[src/rtl/minute_hour_pkg.sv]
// Shared clock constants for the seconds/minutes/hours chain.
// Field limits and widths are kept here so every stage agrees on them.
package minute_hour_pkg;

    localparam int SEC_MAX  = 59;
    localparam int MIN_MAX  = 59;
    localparam int HOUR_MAX = 23;
    localparam int MIN_W    = 6;
    localparam int HOUR_W   = 5;

    typedef enum logic {
        SEL_MIN  = 1'b0,
        SEL_HOUR = 1'b1
    } load_sel_e;

endpackage

[src/rtl/minute_hour_counter.sv]
// Modulo-(MAX+1) counter with synchronous clear, load and increment.
// wrap flags an increment taken while at MAX, so stages can be chained.
module mod_counter #(
    parameter int MAX = 59,
    parameter int W   = 6
) (
    input  logic         clk,
    input  logic         clear,
    input  logic         inc,
    input  logic         load,
    input  logic [W-1:0] data,
    output logic [W-1:0] count,
    output logic         wrap
);

    localparam logic [W-1:0] MAX_V = W'(MAX);

    // Initialised so power-up matches the seconds stage without a reset pulse.
    logic [W-1:0] count_r = '0;

    always_ff @(posedge clk) begin
        if (clear) begin
            count_r <= '0;
        end else if (load) begin
            count_r <= data;
        end else if (inc) begin
            count_r <= (count_r == MAX_V) ? '0 : count_r + W'(1);
        end
    end

    assign count = count_r;
    assign wrap  = inc & (count_r == MAX_V);

endmodule

[src/rtl/minute_hour.sv]
// Minute/hour stage of the clock: counts on the seconds carry, accepts
// per-field loads, and presents either a 24-hour or 12-hour+pm view.
module minute_hour
    import minute_hour_pkg::*;
#(
    parameter int H24 = 1
) (
    input  logic        clk,
    input  logic        clear,
    input  logic        tick,
    input  logic [5:0]  sec,
    input  logic        load,
    input  logic        load_sel,
    input  logic [5:0]  data,
    input  logic        enable,
    output logic [5:0]  min,
    output logic [4:0]  hour,
    output logic        pm,
    output logic        day_carry,
    output logic [11:0] databus
);

    logic              cin;
    logic              cnt_en;
    logic              min_ok;
    logic              hour_ok;
    logic              min_load;
    logic              hour_load;
    logic              min_wrap;
    logic              hour_wrap;
    logic [MIN_W-1:0]  min_r;
    logic [HOUR_W-1:0] hour_r;
    logic              day_carry_r = 1'b0;
    logic [4:0]        hour_disp;
    logic              pm_disp;

    // Any load request, valid or not, swallows this cycle's count advance.
    assign cin       = tick & (sec == 6'(SEC_MAX));
    assign cnt_en    = cin & ~load;
    assign min_ok    = (data <= 6'(MIN_MAX));
    assign hour_ok   = (data <= 6'(HOUR_MAX));
    assign min_load  = load & (load_sel == SEL_MIN)  & min_ok;
    assign hour_load = load & (load_sel == SEL_HOUR) & hour_ok;

    mod_counter #(.MAX(MIN_MAX), .W(MIN_W)) u_min (
        .clk   (clk),
        .clear (clear),
        .inc   (cnt_en),
        .load  (min_load),
        .data  (data),
        .count (min_r),
        .wrap  (min_wrap)
    );

    mod_counter #(.MAX(HOUR_MAX), .W(HOUR_W)) u_hour (
        .clk   (clk),
        .clear (clear),
        .inc   (min_wrap),
        .load  (hour_load),
        .data  (data[4:0]),
        .count (hour_r),
        .wrap  (hour_wrap)
    );

    always_ff @(posedge clk) begin
        if (clear) begin
            day_carry_r <= 1'b0;
        end else begin
            day_carry_r <= hour_wrap;
        end
    end

    // 12-hour view: midnight and noon both read 12, afternoon folds down by 12.
    always_comb begin
        hour_disp = hour_r;
        pm_disp   = 1'b0;
        if (H24 == 0) begin
            pm_disp = (hour_r >= 5'd12);
            if (hour_r == 5'd0) begin
                hour_disp = 5'd12;
            end else if (hour_r > 5'd12) begin
                hour_disp = hour_r - 5'd12;
            end
        end
    end

    assign min       = min_r;
    assign hour      = hour_disp;
    assign pm        = pm_disp;
    assign day_carry = day_carry_r;
    assign databus   = {pm_disp, hour_disp, min_r} & {12{enable}};

endmodule

[config.mk]
export PLATFORM = asap7
export DESIGN_NAME = minute_hour
export DESIGN_NICKNAME = d
export VERILOG_FILES = /design/src/rtl/minute_hour_pkg.sv /design/src/rtl/minute_hour_counter.sv /design/src/rtl/minute_hour.sv
export SDC_FILE = /design/constraint.sdc
export NUM_CORES = 1
export LEC_CHECK = 0
export BUFFER_PORTS_ARGS = -buffer_cell BUFx2_ASAP7_75t_R
export CORE_ASPECT_RATIO = 0.8
export CORE_MARGIN = 1
export CORE_UTILIZATION = 44
export CORNER = TC
export CTS_CLUSTER_SIZE = 24
export DETAILED_ROUTE_END_ITERATION = 8
export PLACE_DENSITY_LB_ADDON = 0.12
export SYNTH_ARGS = -nofsm -noshare
export SYNTH_HDL_FRONTEND = slang
export SYNTH_SLANG_ARGS = --single-unit
[constraint.sdc]
# times in ps, capacitances in fF
create_clock -name clk -period 250 [get_ports clk]
set_input_delay 50 -clock clk [delete_from_list [all_inputs] [get_ports clk]]
set_output_delay 50 -clock clk [all_outputs]
set_load 2 [all_outputs]
[asap7_excerpts/config.mk]
# Excerpt of asap7/config.mk
# A value set with ?= is a default, which the design's own settings replace.
export DONT_USE_CELLS          = *x1p*_ASAP7* *xp*_ASAP7*
export DONT_USE_CELLS          += SDF* ICG*
export IO_PLACER_H             ?= M4
export IO_PLACER_V             ?= M5
export MIN_ROUTING_LAYER       ?= M2
export MIN_CLK_ROUTING_LAYER   ?= M4
export MAX_ROUTING_LAYER       ?= M7
[asap7_excerpts/tech.lef]
# Excerpt of asap7/lef/asap7_tech_1x_201209.lef
LAYER M2
  TYPE ROUTING ;
  DIRECTION HORIZONTAL ;
  WIDTH 0.018 ;
  PITCH 0.045 0.036 ;
END M2
LAYER M3
  TYPE ROUTING ;
  DIRECTION VERTICAL ;
  PITCH 0.036 ;
  WIDTH 0.018 ;
END M3
LAYER M4
  TYPE ROUTING ;
  DIRECTION HORIZONTAL ;
  PITCH 0.048 ;
  WIDTH 0.024 ;
END M4
LAYER M5
  TYPE ROUTING ;
  DIRECTION VERTICAL ;
  PITCH 0.048 ;
  WIDTH 0.024 ;
END M5
LAYER M6
  TYPE ROUTING ;
  DIRECTION HORIZONTAL ;
  PITCH 0.064 ;
  WIDTH 0.032 ;
END M6
LAYER M7
  TYPE ROUTING ;
  DIRECTION VERTICAL ;
  PITCH 0.064 ;
  WIDTH 0.032 ;
  TYPE ROUTING ;
  DIRECTION VERTICAL ;
END M7
# Excerpt of asap7/lef/asap7sc7p5t_28_R_1x_220121a.lef
SITE asap7sc7p5t
  CLASS CORE ;
  SIZE 0.054 BY 0.270 ;
END asap7sc7p5t
[asap7_excerpts/setRC.tcl]
# Excerpt of asap7/setRC.tcl
# Resistance in kohm and capacitance in fF, per um of wire. Final timing uses extracted values instead.
set_layer_rc -layer M2 -resistance 4.62311E-02 -capacitance 1.84542E-01
set_layer_rc -layer M3 -resistance 3.63251E-02 -capacitance 1.53955E-01
set_layer_rc -layer M4 -resistance 2.03083E-02 -capacitance 1.89434E-01
set_layer_rc -layer M5 -resistance 1.93005E-02 -capacitance 1.71593E-01
set_layer_rc -layer M6 -resistance 1.18619E-02 -capacitance 1.76146E-01
set_layer_rc -layer M7 -resistance 1.25311E-02 -capacitance 1.47030E-01
set_wire_rc -signal -resistance 3.23151E-02 -capacitance 1.73323E-01
set_wire_rc -clock -resistance 5.13971E-02 -capacitance 1.44549E-01
[asap7_excerpts/cells.lib]
/* Parts of the Liberty data used for synthesis and timing (excerpt, values as in the source). It
   holds, for a selection of cell families, the type with the most instances after synthesis. Some
   cells of the worst setup path after synthesis are included. Delay tables are given for some arcs
   of that path. The other tables are samples, cut to their first index points. Units and nominal
   conditions, the same in each file, are given once. Everything else is left out. */
/* asap7/lib/NLDM/asap7sc7p5t_INVBUF_RVT_TT_nldm_220122.lib.gz */
library (asap7sc7p5t_INVBUF_RVT_TT_nldm_211120) {
  delay_model : table_lookup;
  capacitive_load_unit (1,ff);
  leakage_power_unit : "1pW";
  time_unit : "1ps";
  voltage_unit : "1V";
  nom_temperature : 25;
  nom_voltage : 0.7;
  operating_conditions (PVT_0P7V_25C) {
    process : 1;
    temperature : 25;
    voltage : 0.7;
  }
  cell (INVx1_ASAP7_75t_R) {
    area : 0.04374;
    leakage_power () {
      value : 51.1588;
    }
    pin (Y) {
      direction : output;
      function : "!A";
      max_capacitance : 46.08;
    }
    pin (A) {
      direction : input;
      capacitance : 0.619928;
      rise_capacitance : 0.619928;
      fall_capacitance : 0.619647;
    }
  }
}
/* asap7/lib/NLDM/asap7sc7p5t_SEQ_RVT_TT_nldm_220123.lib */
library (asap7sc7p5t_SEQ_RVT_TT_nldm_220123) {
  lu_table_template (delay_template_7x7) {
    variable_1 : input_net_transition;
    variable_2 : total_output_net_capacitance;
  }
  power_lut_template (passive_power_template_7x1) {
    variable_1 : input_transition_time;
  }
  cell (DFFHQNx1_ASAP7_75t_R) {
    area : 0.2916;
    leakage_power () {
      value : 229.737;
    }
    pin (QN) {
      direction : output;
      function : "IQN";
      max_capacitance : 46.08;
      timing () {
        related_pin : "CLK";
        timing_sense : non_unate;
        timing_type : rising_edge;
        cell_fall (delay_template_7x7) {
          index_1 ("5, 10, 20, 40, 80, 160, 320");
          index_2 ("0.72, 1.44, 2.88, 5.76, 11.52, 23.04, 46.08");
          values ( \
            "45.3965, 50.6291, 58.9449, 71.3712, 92.0028, 130.155, 205.035", \
            "47.1353, 52.3665, 60.6831, 73.1098, 93.7363, 131.906, 206.78", \
            "50.4067, 55.6394, 63.9543, 76.3841, 97.0178, 135.181, 210.049", \
            "56.0443, 61.2689, 69.5821, 82.014, 102.663, 140.816, 215.688", \
            "63.7522, 69.0054, 77.3232, 89.7627, 110.403, 148.556, 223.446", \
            "74.2208, 79.4393, 87.7537, 100.194, 120.85, 159.017, 233.905", \
            "88.24, 93.4425, 101.744, 114.199, 134.848, 173.039, 247.907" \
          );
        }
      }
    }
    pin (CLK) {
      direction : input;
      capacitance : 0.474736;
      rise_capacitance : 0.474467;
      fall_capacitance : 0.474736;
      internal_power () {
        when : "(!D * !QN)";
        fall_power (passive_power_template_7x1) {
          index_1 ("5, 10, 20");
          values ( \
            "0.573837, 0.570405, 0.564506" \
          );
        }
      }
    }
    pin (D) {
      direction : input;
      capacitance : 0.558822;
      rise_capacitance : 0.558822;
      fall_capacitance : 0.555706;
    }
    ff (IQN,IQNN) {
      clocked_on : "CLK";
      next_state : "!D";
    }
  }
}
/* asap7/lib/NLDM/asap7sc7p5t_SIMPLE_RVT_TT_nldm_211120.lib.gz */
library (asap7sc7p5t_SIMPLE_RVT_TT_nldm_211120) {
  lu_table_template (delay_template_7x7_x1) {
    variable_1 : input_net_transition;
    variable_2 : total_output_net_capacitance;
  }
  cell (AND2x2_ASAP7_75t_R) {
    area : 0.08748;
    leakage_power () {
      value : 149.786;
    }
    pin (Y) {
      direction : output;
      function : "(A * B)";
      max_capacitance : 92.16;
    }
    pin (A) {
      direction : input;
      capacitance : 0.483326;
      rise_capacitance : 0.483326;
      fall_capacitance : 0.470103;
    }
    pin (B) {
      direction : input;
      capacitance : 0.526322;
      rise_capacitance : 0.526025;
      fall_capacitance : 0.526322;
    }
  }
  cell (AND5x1_ASAP7_75t_R) {
    area : 0.11664;
    pin (Y) {
      direction : output;
      function : "(A * B * C * D * E)";
      max_capacitance : 368.64;
      timing () {
        related_pin : "E";
        timing_sense : positive_unate;
        timing_type : combinational;
        cell_rise (delay_template_7x7_x1) {
          index_1 ("5, 10, 20, 40, 80, 160, 320");
          index_2 ("5.76, 11.52, 23.04, 46.08, 92.16, 184.32, 368.64");
          values ( \
            "60.6385, 84.1885, 129.857, 220.712, 402.285, 765.358, 1491.16", \
            "61.6169, 85.1596, 130.832, 221.673, 403.258, 766.331, 1492.13", \
            "63.2084, 86.7433, 132.407, 223.264, 404.848, 767.922, 1493.72", \
            "65.7611, 89.3145, 134.986, 225.854, 407.423, 770.498, 1496.3", \
            "69.8445, 93.4479, 139.169, 230.035, 411.609, 774.541, 1500.48", \
            "75.2529, 99.0913, 145.077, 236.026, 417.502, 780.467, 1506.36", \
            "82.703, 106.835, 152.879, 243.945, 425.784, 788.803, 1514.52" \
          );
        }
      }
    }
    pin (A) {
      direction : input;
      capacitance : 0.515454;
      rise_capacitance : 0.513543;
      fall_capacitance : 0.515454;
    }
    pin (B) {
      direction : input;
      capacitance : 0.467662;
      rise_capacitance : 0.467662;
      fall_capacitance : 0.45698;
    }
    pin (C) {
      direction : input;
      capacitance : 0.466734;
      rise_capacitance : 0.466734;
      fall_capacitance : 0.454886;
    }
    pin (D) {
      direction : input;
      capacitance : 0.468173;
      rise_capacitance : 0.468173;
      fall_capacitance : 0.455267;
    }
    pin (E) {
      direction : input;
      capacitance : 0.505024;
      rise_capacitance : 0.505024;
      fall_capacitance : 0.491115;
    }
  }
}
; ---- The excerpt's cells in the synthesized netlist
[synth_cell_usage]
columns = cell, n, total_area_um2
row1 = INVx1, 24, 1.050
row2 = AND2x2, 19, 1.662
row3 = DFFHQNx1, 12, 3.499
row4 = AND5x1, 4, 0.467
row5 = types not in the excerpt (23), 70, 7.100
row6 = all cells, 129, 13.778

; ---- Cell delays on the worst setup path before layout
; No wires, ideal clock.
[synth_launch]
kind = register -> register
launch_clock_arrival_ps = 0.0
[synth_arcs]
columns = cell, arc, edges, input_slew_ps, fanout, load_cap_fF, arc_delay_ps, t_out_ps
row1 = DFFHQNx1, CLK->QN, rise->fall, 0.0, 5, 3.33, 59.1, 59.1
row2 = OR4x1, B->Y, fall->fall, 37.8, 4, 2.26, 49.5, 108.6
row3 = INVx1, A->Y, fall->rise, 24.8, 2, 1.50, 16.9, 125.5
row4 = AND5x2, E->Y, rise->rise, 19.7, 6, 3.43, 47.3, 172.8
row5 = AND5x1, E->Y, rise->rise, 25.8, 1, 0.54, 42.6, 215.5
row6 = OR3x1, B->Y, rise->rise, 15.5, 1, 0.56, 16.6, 232.0
[synth_path_end]
t_arrival_ps = 232.0
required_time_ps = 232.5
setup_slack_ps = 0.5

==> impl_results.md <==
* Reg2Reg Depth at 5
* Sequential element share of the synthesized area at 0.254
* Actual slew at the worst max-slew pin at 70.4 ps
* Crit path max fanout at 5
* IO Port Bufs at 40
* DR iter-0 viols at 20
* Avg Inst Size Synth at 0.107 um2
* Non-filler cells in the finished layout at 222
* Top delay family on crit path: simple AND/OR/NAND/NOR gates
* Critical path type: reg -> reg
* Root Driver: BUFx2
* Antenna fix cells at 0
* Fin nets at 205
* M2 WL at 132 um
* Worst setup SP type: flip-flop
* DR vias at 1,416
* Initial Util at 0.457
* Fin crit period at 249 ps
* MaxCap Viol Count at 0
* Core area at 30.2 um2
* Per-cell routed wire length at 1.59 um
* Cell count after synthesis at 129
* Library cells used by synthesis at 27
* CTS Buffer Depth at 2
* Worst-path cell chain: OR4x1 > OR3x1 > OR3x1 > OA211x2 > OA21x2
* Fin. max-slew vios at 0
* Largest net degree at the start of global routing at 12
* F_max at 4020 MHz
* Clk Latency, worst-skew pair at 43 ps
* Total grt overflow at 0
* Vias in the first global route at 1,313
* Maximum VDD drop at 1670 uV
* Worst slack, placed at -1.52 ps
* Register bit total from synthesis at 12
* Worst Path Arrival at 290 ps
* CP Capture Type: flip-flop
* WL M3 at 154 um
* Hold path depth at 3
* FP Rows at 18
* Setup TNS at 0 ps
* Pre-antenna DRT Iters at 2
* I/O pin cnt at 43
* Hpwl dp at 293 um
* Mapped Area at 13.8 um2
* Die H at 7.01 um
* Status: finished clean
* Fraction of layout instances using a drive strength above 1 at 0.511
* DP Cell Count at 216
* Synth Warn # at 1
* Cts bufs inserted at 3
* Period utilization at 0.995
* Slowest cell on crit path: DFFHQNx1
* CTS tree: done
* Worst min path class: in -> reg
* CP peak stage delay at 57 ps
* WP buf/inv at 0
* Total GRT Usage at 0.0805
* Critical Path Most Common Cell: OR3x1
* Worst Skew at 2.43 ps
* Hold-fix buffers, CTS at 0
* Clock Pin Slew Worst Setup and Hold Paths at 25 ps
* Vias per cell at 6.38
* P_leak at 18.8 nW
* Worst Path Required at 291 ps
* RSZ-0062 raised after global routing: true
* Setup violators final at 0
* DRC errors left at 0
* Hold_ws at 30.7 ps
* PostCTS Resize Cnt at 0
* Routability Congestion at 0.486
* CTS sink cnt at 12
* Cell count along the critical path at 5
* M4 Routed Length at 47 um
* Wirelength, routed at 353 um
* Slew HR at 0.780
* Chip width at 8.26 um
* Hold Fails Final Rpt at 0
* ANT nets after route at 0
* First-pass GRT wire length at 587 um
* Worst Slack Setup Final at 1.24 ps
* Pwr Density at 7370 nW/um2
* Fill cell count at 177
* Area growth from synthesis to layout at 39.7%
* H-tree lvl count at 1
* Die area at 57.8 um2
==> cells by family after synthesis <==
kind of cell,Yosys count,synth area share
flip-flops,12,0.254
AND/OR/NAND/NOR,63,0.450
buffers and inverters,30,0.107
XOR/XNOR,1,0.0116
AO/OA/AOI/OAI,22,0.175
other,1,0.00317
==> cells in the mapped netlist <==
master	number	area, um2
OA211x2	2	0.233
OR3x1	10	0.875
AND5x1	4	0.467
AND2x2	19	1.66
DFFHQNx1	12	3.50
AOI21x1	1	0.117
AND5x2	1	0.292
INVx2	1	0.0583
NAND2x1	3	0.262
XNOR2x2	1	0.160
OR4x2	2	0.233
OAI22x1	1	0.146
OR3x2	1	0.102
NOR2x1	4	0.350
OR4x1	3	0.306
AO221x1	1	0.146
AO21x1	5	0.437
TIELOx1	1	0.0437
OA21x2	7	0.714
AND4x1	7	0.714
AO32x1	2	0.233
BUFx2	5	0.365
INVx1	24	1.05
AND3x1	7	0.612
NOR3x1	2	0.321
OAI21x1	1	0.117
AO22x1	2	0.262
==> state kept, by name, summed over array words and instances, names as in the netlist <==
signal / cells
u_min.count: 6
u_hour.count: 5
day_carry: 1
==> worst paths after layout <==
kind | from | end | slack, ps
hold reg to reg | u_hour.count[3]$_SDFFE_PP0P_ | day_carry$_SDFF_PP0_ | 64
setup / recovery | u_min.count[0]$_SDFFE_PP0P_ | u_hour.count[4]$_SDFFE_PP0P_ | 1
setup reg to reg | u_min.count[0]$_SDFFE_PP0P_ | u_hour.count[4]$_SDFFE_PP0P_ | 1
hold / removal | clear | u_min.count[1]$_SDFFE_PP0P_ | 31
==> through the flow <==
step,power (mW),instance area (um2),util
after floorplan,0.0861,13.8,-
after global placement,0.103,18.7,0.621
after detailed placement,0.103,18.7,0.621
after CTS,0.142,19.1,0.632
after global routing,0.146,19.2,0.638
final,0.142,19.2,0.638
==> worst register-to-register path: stages (launching register included) <==
cell and delay, ps:
DFFHQNx1 57, OR4x1 50, OR3x1 37, OR3x1 42, OA211x2 36, OA21x2 24
==> cell usage in the layout (no fill, tap or decap) <==
master,n
OA21x2,7
AND3x1,7
AOI21x1,1
INVx2,1
OR3x2,1
BUFx3,17
NOR3x1,2
OA211x2,2
OAI22x1,1
BUFx2,43
OR4x2,2
AO21x1,5
INVx1,24
XNOR2x2,1
BUFx4f,1
AND2x2,19
AO221x1,1
DFFHQNx1,12
TIELOx1,2
AND5x2,1
OAI21x1,1
NOR2x1,4
AO32x1,2
OR3x1,10
AND5x1,4
AND4x1,7
OR4x1,3
NAND2x1,3
AO22x1,2
==> final cells by class <==
type / instances / area (um2) / share of cell area
tap: 36 / 1.05 / 0.0545
inverter: 25 / 1.11 / 0.0576
multi-input combinational: 86 / 8.76 / 0.455
sequential: 12 / 3.50 / 0.182
tie: 2 / 0.0875 / 0.00455
clock buffer: 4 / 0.335 / 0.0174
timing repair buffer: 57 / 4.40 / 0.229
==> repair_timing <==
action / CTS / global route
setup buffers: 0 / 2
endpoints found under the hold margin: 0 / 0
setup endpoints to repair: 0 / 5
==> metal layers <==
metal  vias to the layer above  global-route usage  part of all wire
M1                         559                   -                 -
M2                         714               0.179              0.37
M3                         117               0.143              0.44
M4                          26              0.0411              0.13
M5                           0              0.0334             0.054
M6                           0                   0                 0
M7                           -                   0                 0
==> where the power goes <==
| group | internal, mW | total (mW) | switching, mW |
|---|---|---|---|
| clock | 0.0196 | 0.0409 | 0.0213 |
| combinational | 0.0197 | 0.0397 | 0.0199 |
| sequential | 0.0595 | 0.0612 | 0.00173 |
| total | 0.0988 | 0.142 | 0.0429 |
Note: power is estimated with default switching activity, not from simulation.
